===== src/rtl/fmm_sync_monitor_if.sv =====
// TTC-side strobes and FMM status outputs of the sync monitor, grouped as one bundle.
// The master drives the TTC/control strobes; the slave (the monitor) drives status.
interface fmm_sync_monitor_if #(
  parameter int BXN_WIDTH     = 12,
  parameter int ERR_CNT_WIDTH = 16
);
  logic                     ttc_bx0;
  logic                     ttc_resync;
  logic                     dont_wait;
  logic                     err_cnt_clr;
  logic                     fmm_trig_stop;
  logic [2:0]               fmm_state;
  logic [BXN_WIDTH-1:0]     bxn_cnt;
  logic                     sync_err;
  logic                     bx0_timeout;
  logic [ERR_CNT_WIDTH-1:0] bx0_err_cnt;

  modport master (
    output ttc_bx0, ttc_resync, dont_wait, err_cnt_clr,
    input  fmm_trig_stop, fmm_state, bxn_cnt, sync_err, bx0_timeout, bx0_err_cnt
  );

  modport slave (
    input  ttc_bx0, ttc_resync, dont_wait, err_cnt_clr,
    output fmm_trig_stop, fmm_state, bxn_cnt, sync_err, bx0_timeout, bx0_err_cnt
  );
endinterface


===== src/rtl/fmm_sync_monitor.sv =====
// FMM sync monitor: locks a local BX counter to TTC BX0, checks every later BX0 against it,
// counts sync errors and raises fmm_trig_stop whenever the block is not in RUN.
module fmm_sync_monitor #(
  parameter int BXN_MAX        = 3563,
  parameter int BXN_WIDTH      = 12,
  parameter int BXN_PRESET     = 0,
  parameter int STARTUP_CYCLES = 16,
  parameter int BX0_TIMEOUT    = 8192,
  parameter int ERR_LIMIT      = 3,
  parameter int ERR_CNT_WIDTH  = 16
) (
  input logic               clock,
  input logic               reset_i,
  fmm_sync_monitor_if.slave bus
);

  typedef enum logic [2:0] {
    ST_STARTUP = 3'd0,
    ST_RESYNC  = 3'd1,
    ST_WAIT    = 3'd2,
    ST_RUN     = 3'd3,
    ST_OOS     = 3'd4
  } state_t;

  localparam int SU_W = $clog2(STARTUP_CYCLES + 1);
  localparam int TO_W = $clog2(BX0_TIMEOUT + 1);
  localparam int CB_W = $clog2(ERR_LIMIT + 1);
  localparam logic [BXN_WIDTH-1:0] BXN_PRE = BXN_WIDTH'(BXN_PRESET);
  // Counter value in the cycle that carries a well-timed BX0
  localparam logic [BXN_WIDTH-1:0] BXN_EXP = BXN_WIDTH'((BXN_PRESET + BXN_MAX) % (BXN_MAX + 1));

  logic                     reset_q;
  state_t                   state_q, state_d;
  logic [BXN_WIDTH-1:0]     bxn_q, bxn_d, bxn_inc_s;
  logic [SU_W-1:0]          su_cnt_q, su_cnt_d;
  logic [TO_W-1:0]          to_cnt_q, to_cnt_d;
  logic [CB_W-1:0]          bad_q, bad_d;
  logic [ERR_CNT_WIDTH-1:0] err_cnt_q, err_cnt_d;
  logic                     sync_err_q, sync_err_d;
  logic                     tmo_q, tmo_d;
  logic                     stop_q;
  logic                     evt_s, good_s, tmo_set_s;

  // Next-state logic for the FSM, BX counter, timers and error bookkeeping
  always_comb begin
    state_d    = state_q;
    su_cnt_d   = su_cnt_q;
    to_cnt_d   = {TO_W{1'b0}};
    bad_d      = bad_q;
    err_cnt_d  = err_cnt_q;
    sync_err_d = sync_err_q;
    tmo_d      = tmo_q;
    tmo_set_s  = 1'b0;
    bxn_inc_s  = (bxn_q == BXN_WIDTH'(BXN_MAX)) ? {BXN_WIDTH{1'b0}} : bxn_q + BXN_WIDTH'(1);

    if (state_q == ST_RUN) begin
      evt_s  = bus.ttc_bx0 != (bxn_q == BXN_EXP);
      good_s = bus.ttc_bx0 && (bxn_q == BXN_EXP);
    end else begin
      evt_s  = 1'b0;
      good_s = 1'b0;
    end

    if (state_q == ST_RUN || state_q == ST_OOS) begin
      bxn_d = bxn_inc_s;
    end else if (state_q == ST_RESYNC || bus.ttc_bx0) begin
      bxn_d = BXN_PRE;
    end else begin
      bxn_d = bxn_inc_s;
    end

    // A mismatch coinciding with err_cnt_clr is dropped entirely
    if (state_q != ST_RUN || good_s) begin
      bad_d = {CB_W{1'b0}};
    end else if (evt_s && !bus.err_cnt_clr && bad_q < CB_W'(ERR_LIMIT)) begin
      bad_d = bad_q + CB_W'(1);
    end else begin
      bad_d = bad_q;
    end

    case (state_q)
      ST_STARTUP: begin
        if (su_cnt_q == SU_W'(STARTUP_CYCLES - 1)) begin
          state_d = ST_WAIT;
        end else begin
          su_cnt_d = su_cnt_q + SU_W'(1);
        end
      end
      ST_RESYNC: state_d = bus.ttc_bx0 ? ST_RUN : ST_WAIT;
      ST_WAIT: begin
        to_cnt_d  = (to_cnt_q == TO_W'(BX0_TIMEOUT)) ? to_cnt_q : to_cnt_q + TO_W'(1);
        tmo_set_s = (to_cnt_q == TO_W'(BX0_TIMEOUT - 1));
        if (bus.ttc_bx0 || bus.dont_wait) begin
          state_d = ST_RUN;
        end else begin
          state_d = ST_WAIT;
        end
      end
      ST_RUN: begin
        if (evt_s && !bus.err_cnt_clr && (int'(bad_q) + 1 >= ERR_LIMIT)) begin
          state_d = ST_OOS;
        end else begin
          state_d = ST_RUN;
        end
      end
      ST_OOS:  state_d = ST_OOS;
      default: state_d = ST_STARTUP;
    endcase

    if (bus.ttc_resync) begin
      state_d = ST_RESYNC;
      bxn_d   = BXN_PRE;
    end else begin
      state_d = state_d;
    end

    if (bus.err_cnt_clr) begin
      err_cnt_d  = {ERR_CNT_WIDTH{1'b0}};
      sync_err_d = 1'b0;
      tmo_d      = 1'b0;
    end else begin
      if (evt_s) begin
        err_cnt_d  = (err_cnt_q == {ERR_CNT_WIDTH{1'b1}}) ? err_cnt_q : err_cnt_q + ERR_CNT_WIDTH'(1);
        sync_err_d = 1'b1;
      end else begin
        err_cnt_d = err_cnt_q;
      end
      if (tmo_set_s) begin
        tmo_d = 1'b1;
      end else begin
        tmo_d = tmo_d;
      end
    end
  end

  // State registers; reset_i is registered once, so reset acts one cycle late
  always_ff @(posedge clock) begin
    reset_q <= reset_i;
    if (reset_q) begin
      state_q    <= ST_STARTUP;
      bxn_q      <= BXN_PRE;
      su_cnt_q   <= {SU_W{1'b0}};
      to_cnt_q   <= {TO_W{1'b0}};
      bad_q      <= {CB_W{1'b0}};
      err_cnt_q  <= {ERR_CNT_WIDTH{1'b0}};
      sync_err_q <= 1'b0;
      tmo_q      <= 1'b0;
      stop_q     <= 1'b1;
    end else begin
      state_q    <= state_d;
      bxn_q      <= bxn_d;
      su_cnt_q   <= su_cnt_d;
      to_cnt_q   <= to_cnt_d;
      bad_q      <= bad_d;
      err_cnt_q  <= err_cnt_d;
      sync_err_q <= sync_err_d;
      tmo_q      <= tmo_d;
      stop_q     <= (state_q != ST_RUN);
    end
  end

  assign bus.fmm_trig_stop = stop_q;
  assign bus.fmm_state     = state_q;
  assign bus.bxn_cnt       = bxn_q;
  assign bus.sync_err      = sync_err_q;
  assign bus.bx0_timeout   = tmo_q;
  assign bus.bx0_err_cnt   = err_cnt_q;

endmodule

===== src/flat_wrapper.sv =====
// flat-port wrapper written by rule: the top's interface ports become plain ports
module fmm_sync_monitor_flat 
#(
  parameter int BXN_MAX        = 3563,
  parameter int BXN_WIDTH      = 12,
  parameter int BXN_PRESET     = 0,
  parameter int STARTUP_CYCLES = 16,
  parameter int BX0_TIMEOUT    = 8192,
  parameter int ERR_LIMIT      = 3,
  parameter int ERR_CNT_WIDTH  = 16
)
  (clock, reset_i, bus_ttc_bx0, bus_ttc_resync, bus_dont_wait, bus_err_cnt_clr, bus_fmm_trig_stop, bus_fmm_state, bus_bxn_cnt, bus_sync_err, bus_bx0_timeout, bus_bx0_err_cnt);
  fmm_sync_monitor_if #(.BXN_WIDTH(BXN_WIDTH), .ERR_CNT_WIDTH(ERR_CNT_WIDTH)) bus_i ();
  input logic clock;
  input logic reset_i;
  input wire logic [$bits(bus_i.ttc_bx0)-1:0] bus_ttc_bx0;
  input wire logic [$bits(bus_i.ttc_resync)-1:0] bus_ttc_resync;
  input wire logic [$bits(bus_i.dont_wait)-1:0] bus_dont_wait;
  input wire logic [$bits(bus_i.err_cnt_clr)-1:0] bus_err_cnt_clr;
  output wire logic [$bits(bus_i.fmm_trig_stop)-1:0] bus_fmm_trig_stop;
  output wire logic [$bits(bus_i.fmm_state)-1:0] bus_fmm_state;
  output wire logic [$bits(bus_i.bxn_cnt)-1:0] bus_bxn_cnt;
  output wire logic [$bits(bus_i.sync_err)-1:0] bus_sync_err;
  output wire logic [$bits(bus_i.bx0_timeout)-1:0] bus_bx0_timeout;
  output wire logic [$bits(bus_i.bx0_err_cnt)-1:0] bus_bx0_err_cnt;
  assign bus_i.ttc_bx0 = bus_ttc_bx0;
  assign bus_i.ttc_resync = bus_ttc_resync;
  assign bus_i.dont_wait = bus_dont_wait;
  assign bus_i.err_cnt_clr = bus_err_cnt_clr;
  assign bus_fmm_trig_stop = bus_i.fmm_trig_stop;
  assign bus_fmm_state = bus_i.fmm_state;
  assign bus_bxn_cnt = bus_i.bxn_cnt;
  assign bus_sync_err = bus_i.sync_err;
  assign bus_bx0_timeout = bus_i.bx0_timeout;
  assign bus_bx0_err_cnt = bus_i.bx0_err_cnt;
  fmm_sync_monitor #(.BXN_MAX(BXN_MAX), .BXN_WIDTH(BXN_WIDTH), .BXN_PRESET(BXN_PRESET), .STARTUP_CYCLES(STARTUP_CYCLES), .BX0_TIMEOUT(BX0_TIMEOUT), .ERR_LIMIT(ERR_LIMIT), .ERR_CNT_WIDTH(ERR_CNT_WIDTH)) u_core (.clock(clock), .reset_i(reset_i), .bus(bus_i));
endmodule

===== config.mk =====
export PLATFORM = asap7
export DESIGN_NAME = fmm_sync_monitor_flat
export DESIGN_NICKNAME = d
export VERILOG_FILES = /design/src/rtl/fmm_sync_monitor_if.sv /design/src/rtl/fmm_sync_monitor.sv /design/src/flat_wrapper.sv
export SDC_FILE = /design/constraint.sdc
export NUM_CORES = 1
export LEC_CHECK = 0
export BUFFER_PORTS_ARGS = -buffer_cell BUFx2_ASAP7_75t_R
export CORE_ASPECT_RATIO = 0.9
export CORE_MARGIN = 1.5
export CORE_UTILIZATION = 62
export CORNER = TC
export DETAILED_ROUTE_END_ITERATION = 7
export GPL_ROUTABILITY_DRIVEN = 1
export PLACE_DENSITY = 0.86
export SLEW_MARGIN = 40
export SYNTH_ARGS = -nofsm -noshare
export SYNTH_HDL_FRONTEND = slang
export SYNTH_SLANG_ARGS = --single-unit

===== constraint.sdc =====
# times in ps, capacitances in fF
create_clock -name clock -period 840 [get_ports clock]
set_clock_uncertainty 5 [all_clocks]
set_input_delay 84 -clock clock [delete_from_list [all_inputs] [get_ports clock]]
set_output_delay 84 -clock clock [all_outputs]
set_load 1 [all_outputs]

After elaboration in Yosys (flattened, before gate mapping). Index checks and enable logic that the tools add are counted.

Add/sub/neg operators: 6. $lt $le $gt $ge: 2. Equal/unequal tests: 13. Multiplexer cells: 12. Bitwise gates (word level): 3. Reductions and logical operators: 16.

Operators with widths (number): $mux W12 (3); $ge A32 B3 Y1 const B (1); $add A16 B1 Y16 const B (1); $eq A16 B16 Y1 const B (1); $pmux W3 S5 (1); $add A14 B1 Y14 const B (1); $eq A14 B13 Y1 const B (1); $eq A14 B14 Y1 const B (1); $add A12 B1 Y12 const B (1); $eq A12 B12 Y1 const B (1); $reduce_or A2 Y1 (4); $eq A3 B2 Y1 const B (2); $mux W1 (6); $mux W3 (2); $ne A3 B2 Y1 const B (2); $add A5 B1 Y5 const B (1); $eq A5 B4 Y1 const B (1); $logic_and A1 B1 Y1 (4); $logic_or A1 B1 Y1 (4); $reduce_and A2 Y1 (2); $add A2 B1 Y3 const B (1); $eq A3 B1 Y1 const B (1); $eq A3 B3 Y1 const B (1); $logic_not A3 Y1 (1); other kinds (6) (8).

Flip-flop bits (word level): 56. Input bits: 6. Logic and storage cells: 63.

Depth between registers and ports, before layout. Gate-level depths: netlist of the first run.

Word-level depth: 8. Depth in mapped cells: 7. Mapped depth without buffers: 6.

Least setup slack after synthesis of the first run. OpenSTA, ideal clock, no wires.

Path kind: flip-flop to flip-flop. From: register u_core.err_cnt_q[2], in the netlist u_core.bus.bx0_err_cnt[2]. To: register u_core.err_cnt_q[13], in the netlist u_core.bus.bx0_err_cnt[13]. Setup time: 20.5 ps. Arrival: 293.5 ps. Data required time: 814.5 ps. Path slack: 521.0 ps. Stages on the path, launching flop included: 7. Buffers on the path: 0. Period minus slack after synthesis: 319.0 ps. Path through: DFFHQNx1 OR4x1 OR4x1 OR2x2 OR4x1 OR4x1 NAND2x1.

Longest elaborated chain between the ends: 3.

Ends and longest elaborated chain: start, declared (RTL line fmm_sync_monitor.sv:38) `logic [ERR_CNT_WIDTH-1:0] err_cnt_q, err_cnt_d;`; start signal, assigned (RTL line fmm_sync_monitor.sv:145) `err_cnt_q <= {ERR_CNT_WIDTH{1'b0}};`; start signal, assigned (RTL line fmm_sync_monitor.sv:155) `err_cnt_q <= err_cnt_d;`; parallel branches: the longest is 3 deep, another holds $add A16 B1 Y16.

Parallel ways; which one is timed is not known. A chain may end at the register's enable or synchronous reset.

Worst setup path in the final report of the first run.
From: register u_core.bxn_q[0], in the netlist u_core.bus.bxn_cnt[0]. To: register u_core.err_cnt_q[14], in the netlist u_core.bus.bx0_err_cnt[14].

Longest elaborated chain between the ends: 4.

Ends and longest elaborated chain: start, declared (RTL line fmm_sync_monitor.sv:34) `logic [BXN_WIDTH-1:0] bxn_q, bxn_d, bxn_inc_s;`; start signal, assigned (RTL line fmm_sync_monitor.sv:151) `bxn_q <= bxn_d;`; $eq A12 B12 Y1 (RTL line fmm_sync_monitor.sv:57) `evt_s = bus.ttc_bx0 != (bxn_q == BXN_EXP);`; $ne A1 B1 Y1 (RTL line fmm_sync_monitor.sv:57); $mux W1 (RTL line fmm_sync_monitor.sv:56) `if (state_q == ST_RUN) begin`; $reduce_and A2 Y1 (no line).

Every way passes these cells.

==> results of run 1 <==
==> sequential cells by signal, summed over array words and instances (netlist names) <==
signal                    cells
u_core.bus.bx0_err_cnt       16
u_core.to_cnt_q              14
u_core.bus.bxn_cnt           12
u_core.su_cnt_q               5
u_core.bus.fmm_state          3
u_core.bad_q                  2
u_core.bus.bx0_timeout        1
u_core.bus.fmm_trig_stop      1
u_core.bus.sync_err           1
u_core.reset_q                1
==> cells in the mapped netlist <==
cell type / instances / area [um^2]
OA211x2: 9 / 1.05
OR4x1: 16 / 1.63
BUFx2: 8 / 0.583
XNOR2x2: 4 / 0.642
AOI21x1: 6 / 0.700
AOI211x1: 2 / 0.350
AND5x1: 4 / 0.467
INVx1: 49 / 2.14
NOR2x1: 3 / 0.262
OA21x2: 8 / 0.816
OR5x1: 5 / 0.583
AO21x1: 9 / 0.787
OR2x2: 11 / 0.962
AND2x2: 11 / 0.962
AND3x1: 32 / 2.80
OAI21x1: 15 / 1.75
DFFHQNx1: 56 / 16.3
AND4x1: 3 / 0.306
XOR2x2: 5 / 0.802
NOR3x1: 1 / 0.160
OR3x1: 21 / 1.84
NAND2x1: 19 / 1.66
==> kinds of logic after synthesis <==
| logic type | synth area share (%) |
|---|---|
| AND/OR/NAND/NOR | 31.0 |
| flip-flops | 43.4 |
| AO/OA/AOI/OAI | 14.5 |
| XOR/XNOR | 3.84 |
| buffers and inverters | 7.25 |
==> metal layers <==
metal	global-route usage, %	share of wire, %
M4	2.62	9.2
M6	0	0
M2	14.9	39
M7	0	0
M5	1.48	2.2
M3	13.8	49
==> area by class of cell <==
cell class / instances / area (um^2)
Clock buffer: 7 / 0.642
Timing Repair Buffer: 41 / 3.13
Fill cell: 291 / 14.9
Multi-Input combinational cell: 184 / 18.5
Inverter: 49 / 2.14
Clock inverter: 1 / 0.0729
Tap cell: 52 / 1.52
Sequential cell: 56 / 16.3
==> where the power goes <==
part / switching (mW) / internal, mW
registers: 0.00116 / 0.0791
logic: 0.00317 / 0.00297
clock network: 0.0238 / 0.0128
==> stage by stage <==
step / area [um^2] / power (mW) / setup WS (ps) / hold WS [ps] / util (%)
after floorplan: 37.6 / 0.0887 / 521 / 47.4 / -
after global placement: 41.4 / 0.0899 / 481 / 48.9 / 72.3
after detailed placement: 41.7 / 0.0901 / 500 / 48.9 / 72.8
after CTS: 42.4 / 0.124 / 494 / 11.8 / 74.0
after global routing: 42.4 / 0.126 / 481 / 7.85 / 74.0
final: 42.4 / 0.123 / 493 / 13.8 / 74.0
==> worst min path at each step <==
stage	slack (ps)	to	start
finish	14	u_core.reset_q	reset_i
global route	8	u_core.reset_q	reset_i
floorplan	47	u_core.bus.sync_err	u_core.bus.sync_err
detailed placement	49	u_core.bus.sync_err	u_core.bus.sync_err
CTS	12	u_core.reset_q	reset_i
global placement	49	u_core.bus.sync_err	u_core.bus.sync_err
==> metrics.txt, run 1 <==
critical path cell sequence=OR4x1 > OR3x1 > OA21x2 > OAI21x1 > BUFx6f > BUFx6f > OR4x1 > AND3x1; kind of end point of the critical path=flip-flop; total length of routed wires=640 um; Post-Place Cells=382; Die W=11.2 um; Yosys warning count=1; CP peak stage delay=79 ps; hpwl dp=496 um; wire length on M2=252 um; core area=57.2 um^2; GPL Wtd Cong=0.525; ant diodes=0; setup violators final=0; TritonCTS Buffers=5; share of cells above drive strength 1=28.7%; vias in the first global route=2455; count of pins over their slew limit=0; DRC viols=0; initial DRC count=76; Crit Path Category=flip-flop to flip-flop; largest net degree at the start of global routing=17; WL/cell=1.64 um; flop2flop setup slack=493 ps; startpoint types=flip-flop; grt total ovfl=0; Cell Rows=26; CP required=881 ps; total global-route track usage=6.77%; number of register bits inferred by synthesis=56; Clk Latency, worst-skew pair=59 ps; CTS Sinks=56; IO Pins=40; synthesized area=37.6 um^2; Layout Cells excl Fill=390; register area share after synthesis=43.4%; final period utilization=41.3%; PortBufs=39; crit path to=u_core.bus.bx0_err_cnt[14]; syn_nets=303; R2R Path End=u_core.bus.bx0_err_cnt[14]; first-pass GRT wire length=1.07 mm; M4 Wirelength=59 um; Final Hold Fails=0; Via density=6.92; total negative setup slack=0 ps; Tmin final=347 ps; commonest non-fill, non-tap cell in the layout=DFFHQNx1; unrepaired setup endpoints after global routing=no; outcome=finished, final reports clean; post-route ant nets=0; Root Driver=BUFx2; Max Buffers Root-to-Sink=2; M3 wire length=312 um; Vias=2698; Crit Reg-Reg Startpoint=u_core.bus.bxn_cnt[0]; CP top delay family=simple AND/OR/NAND/NOR gates; post-synth cell types=22; die area=116 um^2; cells on worst reg2reg path=8; hold crit path type=input port to flip-flop; Max IR drop VDD=0.779 mV; Post-CTS Setup Repair Bufs=0; WP depth=8; Die Y=10.4 um; Hold-fix buffers, CTS=0; worst-margin pin slew=115 ps; max_cap viols=0; Min-Delay Path Depth=1; slowest CP cell=DFFHQNx1; Slew headroom=64.1%; Cells after Synth=297; Critical Path Fanout Max=10; Critical path origin=u_core.bus.bxn_cnt[0]; PD cells=2900 nW/um^2; CTS HTree Levels=2; most frequent cells in the layout=DFFHQNx1, INVx1, BUFx2; fmax=2.88 GHz; Avg Cell Area, Syn=0.127 um^2; Critical Path AT=388 ps; Initial Utilization=65.7%; leakage power=39.6 nW; CTS tree=built; CP bufs+invs=2; clock slew at reported path FFs=48 ps; nets=343; post-CTS resize count=0; Pre-Repair DR Iteration Count=2; Area Overhead vs Synth=12.7%
Power figures use the tool's default switching activity.
==> inputs of run 2 (changes only) <==
--- a/config.mk
+++ b/config.mk
@@ -8,11 +8,11 @@
 export BUFFER_PORTS_ARGS = -buffer_cell BUFx2_ASAP7_75t_R
 export CORE_ASPECT_RATIO = 0.9
 export CORE_MARGIN = 1.5
-export CORE_UTILIZATION = 62
+export CORE_UTILIZATION = 57
 export CORNER = TC
 export DETAILED_ROUTE_END_ITERATION = 7
 export GPL_ROUTABILITY_DRIVEN = 1
-export PLACE_DENSITY = 0.86
+export PLACE_DENSITY = 0.81
 export SLEW_MARGIN = 40
 export SYNTH_ARGS = -nofsm -noshare
 export SYNTH_HDL_FRONTEND = slang
==> constraint.sdc (replaced) <==
# times in ps, capacitances in fF
create_clock -name clock -period 334 [get_ports clock]
set_clock_uncertainty 5 [all_clocks]
set_input_delay 33.4 -clock clock [delete_from_list [all_inputs] [get_ports clock]]
set_output_delay 33.4 -clock clock [all_outputs]
set_load 1 [all_outputs]
==> run 2 against run 1 <==
Against the previous run: fmax grew 8.5%; worst setup slack lost 480 ps; die area grew 6.3%; largest power group unchanged; register-to-register slack lost 480 ps; utilization shrank 5.9 points.
==> metrics.txt, run 2 (synthesized netlist as in run 1, its figures left out) <==
outcome=finished, final reports clean (unchanged); fin area=43.9 um^2 (was 42.4 um^2); cells on worst reg2reg path=6 (was 8); Final Hold Fails=0 (unchanged); post-route ant nets=0 (unchanged); area post-placement=42.9 um^2 (was 41.7 um^2); TritonCTS Buffers=5 (unchanged); Multi-input gate area=18.5 um^2 (unchanged); setup violators final=0 (unchanged); Slew headroom=64.3% (was 64.1%); total negative setup slack=0 ps (unchanged); first-pass GRT wire length=1.10 mm (was 1.07 mm); crit path to=u_core.bus.bx0_err_cnt[13] (was u_core.bus.bx0_err_cnt[14]); Post-Place Cells=399 (was 382); Via density=6.54 (was 6.92); Max IR drop VDD=2.13 mV (was 0.779 mV); Crit Path Category=flip-flop to flip-flop (unchanged); Post-CTS Setup Repair Bufs=0 (unchanged); ant diodes=0 (unchanged); initial DRC count=45 (was 76); core area=64.5 um^2 (was 57.2 um^2); Hold-fix buffers, CTS=6 (was 0); Die W=11.6 um (was 11.2 um); unrepaired setup endpoints after global routing=no (unchanged); total length of routed wires=662 um (was 640 um); Initial Utilization=58.3% (was 65.7%); worst-margin pin slew=114 ps (was 115 ps); commonest non-fill, non-tap cell in the layout=DFFHQNx1 (unchanged); Vias=2700 (was 2698); total global-route track usage=6.68% (was 6.77%); fin util=68.1% (was 74.0%); CTS HTree Levels=2 (unchanged); fmax=3.13 GHz (was 2.88 GHz); Clk Latency, worst-skew pair=63 ps (was 59 ps); CTS Sinks=56 (unchanged); WL/cell=1.60 um (was 1.64 um); Crit Reg-Reg Startpoint=u_core.bus.bx0_err_cnt[1] (was u_core.bus.bxn_cnt[0]); Tmin final=320 ps (was 347 ps); nets=362 (was 343); Critical path origin=u_core.bus.bx0_err_cnt[1] (was u_core.bus.bxn_cnt[0]); Layout Cells excl Fill=413 (was 390); post-CTS resize count=0 (unchanged); PD cells=6980 nW/um^2 (was 2900 nW/um^2); largest net degree at the start of global routing=22 (was 17); max reg flops=16 (unchanged); Register Area=16.3 um^2 (unchanged); die area=124 um^2 (was 116 um^2); startpoint types=flip-flop (unchanged); IO Pins=40 (unchanged); PortBufs=39 (unchanged); max_cap viols=0 (unchanged); Die Y=10.7 um (was 10.4 um); final period utilization=95.8% (was 41.3%); CP required=377 ps (was 881 ps); DRC viols=0 (unchanged); fill count=359 (was 291); R2R Path End=u_core.bus.bx0_err_cnt[13] (was u_core.bus.bx0_err_cnt[14]); Cell Rows=28 (was 26); hpwl dp=509 um (was 496 um); Critical Path Fanout Max=5 (was 10); vias in the first global route=2570 (was 2455); grt total ovfl=0 (unchanged); flop2flop setup slack=14 ps (was 493 ps); post-route worst setup slack=14.0 ps (was 493 ps); share of cells above drive strength 1=32.5% (was 28.7%); CTS tree=built (unchanged); Pre-Repair DR Iteration Count=4 (was 2); Area Overhead vs Synth=16.9% (was 12.7%); GPL Wtd Cong=0.521 (was 0.525); clock slew at reported path FFs=53 ps (was 48 ps); Root Driver=BUFx2 (unchanged); kind of end point of the critical path=flip-flop (unchanged); most frequent cells in the layout=DFFHQNx1, BUFx2, INVx1 (was DFFHQNx1, INVx1, BUFx2); count of pins over their slew limit=0 (unchanged); Place WS=22.2 ps (was 500 ps); Critical Path AT=363 ps (was 388 ps); leakage power=42.4 nW (was 39.6 nW); hold crit path type=input port to flip-flop (unchanged); Max Buffers Root-to-Sink=2 (unchanged)
-- run 2: critical path: stages (launching register included) --
cell,delay [ps]
DFFHQNx1,71
OR4x1,53
OR4x1,45
OR2x2,30
OR4x1,47
OR4x1,43
NAND2x1,12
-- run 2: metal layers --
layer / share of wire (%) / routed length (um) / vias to the layer above / global-route usage, %
M1: - / - / 1130 / -
M2: 38 / 249 / 1399 / 14.3
M3: 49 / 327 / 137 / 14.0
M4: 9.5 / 63 / 34 / 2.40
M5: 3.2 / 21 / 0 / 1.60
M6: 0 / 0 / 0 / 0
M7: 0 / 0 / - / 0
-- run 2: through the flow --
| stage | total power, mW | hold WS [ps] |
|---|---|---|
| 2_1_floorplan | 0.223 | 17.8 |
| 3_3_place_gp | 0.227 | 34.1 |
| 3_5_place_dp | 0.227 | 34.1 |
| 4_1_cts | 0.309 | 4.61 |
| 5_1_grt | 0.314 | 4.06 |
| 6_report | 0.307 | 5.04 |
-- run 2: worst min path at each step --
stage / from / endpoint / slack [ps] / cells past startpoint
final: bus_err_cnt_clr / u_core.bad_q[0] / 5 / 4
after global placement: reset_i / u_core.reset_q / 34 / 1
after detailed placement: reset_i / u_core.reset_q / 34 / 1
after CTS: bus_err_cnt_clr / u_core.bad_q[0] / 5 / 4
after global routing: bus_err_cnt_clr / u_core.bad_q[0] / 4 / 4
after floorplan: reset_i / u_core.reset_q / 18 / 0
-- run 2: power by group --
group          leakage [nW]  internal [mW]  switching [mW]
registers              12.3          0.199         0.00267
clock network         0.674         0.0210          0.0669
logic                  29.4        0.00859         0.00847
total                  42.4          0.229          0.0781
-- run 2: area by class of cell --
class                      count  share of cell area, %
multi-input combinational    184                   42.2
sequential                    56                   37.2
timing repair buffer          60                   10.6
inverter                      49                   4.88
tap                           56                   3.72
clock buffer                   5                  0.830
clock inverter                 3                  0.631
==> inputs of run 3 (changes only) <==
--- a/config.mk
+++ b/config.mk
@@ -7,12 +7,12 @@
 export LEC_CHECK = 0
 export BUFFER_PORTS_ARGS = -buffer_cell BUFx2_ASAP7_75t_R
 export CORE_ASPECT_RATIO = 0.9
-export CORE_MARGIN = 1.5
+export CORE_MARGIN = 1
 export CORE_UTILIZATION = 57
 export CORNER = TC
 export DETAILED_ROUTE_END_ITERATION = 7
 export GPL_ROUTABILITY_DRIVEN = 1
-export PLACE_DENSITY = 0.81
+export PLACE_DENSITY_LB_ADDON = 0.2
 export SLEW_MARGIN = 40
 export SYNTH_ARGS = -nofsm -noshare
 export SYNTH_HDL_FRONTEND = slang
==> run 3 against run 2 <==
Against the previous run: first-iteration DRC count is 36% higher; die area down 17%; largest power group unchanged; register-to-register slack improved by 3 ps; flip-flop and latch count is the same; critical endpoint unchanged; via count grew 0.41%; utilization is 0.59 points higher; worst hold slack worse by 1.2 ps; highest routed layer unchanged; clock-buffer cell count is 3 higher.
==> metrics.txt, run 3 (synthesized netlist as in run 1, its figures left out) <==
nets=362 (unchanged); hold crit path type=input port to flip-flop (unchanged); outcome=finished, final reports clean (unchanged); Initial Utilization=58.3% (unchanged); Clk Latency, worst-skew pair=59 ps (was 63 ps); post-route worst setup slack=17.4 ps (was 14.0 ps); IO Pins=40 (unchanged); worst-margin pin slew=111 ps (was 114 ps); count of pins over their slew limit=0 (unchanged); Slew headroom=65.4% (was 64.3%); Cell Rows=28 (unchanged); Via density=6.56 (was 6.54); largest net degree at the start of global routing=26 (was 22); share of cells above drive strength 1=32.5% (unchanged); Tmin final=317 ps (was 320 ps); post-CTS resize count=0 (unchanged); most frequent cells in the layout=DFFHQNx1, INVx1, BUFx2 (was DFFHQNx1, BUFx2, INVx1); cells on worst reg2reg path=6 (unchanged); Place WS=12.7 ps (was 22.2 ps); kind of end point of the critical path=flip-flop (unchanged); fmax=3.16 GHz (was 3.13 GHz); CTS Sinks=56 (unchanged); hpwl dp=482 um (was 509 um); Final Hold Fails=0 (unchanged); PortBufs=39 (unchanged); post-route ant nets=0 (unchanged); CP required=375 ps (was 377 ps); vias in the first global route=2546 (was 2570); die area=102 um^2 (was 124 um^2); Crit Path Category=flip-flop to flip-flop (unchanged); Max Buffers Root-to-Sink=2 (unchanged); CTS tree=built (unchanged); grt total ovfl=0 (unchanged); WL/cell=1.53 um (was 1.60 um); fill count=381 (was 359); total negative setup slack=0 ps (unchanged); Min-Delay Path Depth=3 (was 4); TritonCTS Buffers=5 (unchanged); leakage power=43.3 nW (was 42.4 nW); unrepaired setup endpoints after global routing=no (unchanged); Vias=2711 (was 2700); GPL Wtd Cong=0.540 (was 0.521); total global-route track usage=7.65% (was 6.68%); Max IR drop VDD=2.72 mV (was 2.13 mV); max reg flops=16 (unchanged); Die W=10.6 um (was 11.6 um); commonest non-fill, non-tap cell in the layout=DFFHQNx1 (unchanged); fin util=68.7% (was 68.1%); DRC viols=0 (unchanged); core area=64.5 um^2 (unchanged); Root Driver=BUFx2 (unchanged); initial DRC count=61 (was 45); max_cap viols=0 (unchanged); Critical Path Fanout Max=4 (was 5); total length of routed wires=632 um (was 662 um); final period utilization=94.8% (was 95.8%); setup violators final=0 (unchanged); Area Overhead vs Synth=17.9% (was 16.9%); Pre-Repair DR Iteration Count=4 (unchanged); PD cells=7530 nW/um^2 (was 6980 nW/um^2); first-pass GRT wire length=1.06 mm (was 1.10 mm); clock slew at reported path FFs=51 ps (was 53 ps); startpoint types=flip-flop (unchanged); ant diodes=0 (unchanged); CTS HTree Levels=2 (unchanged); Die Y=9.70 um (was 10.7 um); Critical Path AT=358 ps (was 363 ps)
[run 3: layout make-up]
type                       instances  area [um^2]  share of cell area, %
multi-input combinational        184         18.5                   41.8
clock buffer                       8        0.991                   2.24
tap                               56         1.63                   3.69
timing repair buffer              60         4.68                   10.6
inverter                          49         2.14                   4.84
sequential                        56         16.3                   36.9
[run 3: worst paths after layout]
kind / startpoint / slack (ps) / to
hold reg to reg: u_core.bus.sync_err / 49 / u_core.bus.sync_err
setup reg to reg: u_core.bus.bx0_err_cnt[1] / 17 / u_core.bus.bx0_err_cnt[13]
hold / removal: bus_ttc_bx0 / 4 / u_core.bad_q[1]
setup / recovery: u_core.bus.bx0_err_cnt[1] / 17 / u_core.bus.bx0_err_cnt[13]
[run 3: per-stage QoR]
step	area [um^2]	power (mW)	hold slack, ps	cells
floorplan	37.6	0.223	17.8	297
global placement	42.9	0.227	34.0	399
detailed placement	42.9	0.227	34.2	399
CTS	44.1	0.334	2.51	411
global route	44.3	0.341	2.62	413
finish	44.3	0.334	3.89	413
[run 3: worst max-delay path, stage by stage, from the launching register on]
cell	delay [ps]
DFFHQNx1	70
OR4x1	45
OR4x1	48
OR2x2	32
OR4x1	48
OR4x1	43
NAND2x1	12
[run 3: timing repair]
action,CTS,global route
setup endpoints to repair,0,1
endpoints found under the hold margin,4,0
hold buffers,4,0
setup buffers,0,2
[run 3: per-layer routing]
layer / vias up / wire length (um) / part of all wire [%] / GRT usage, %
M7: - / 0 / 0 / 0
M6: 0 / 0 / 0 / 0
M5: 0 / 19 / 3.0 / 2.42
M4: 29 / 42 / 6.6 / 2.26
M3: 112 / 307 / 49 / 14.9
M2: 1440 / 263 / 42 / 17.7
M1: 1130 / - / - / -
[run 3: power by group]
group | switching (mW) | internal, mW | total (mW)
Sequential | 0.00270 | 0.199 | 0.202
Clock | 0.0618 | 0.0533 | 0.115
Combinational | 0.00842 | 0.00830 | 0.0167
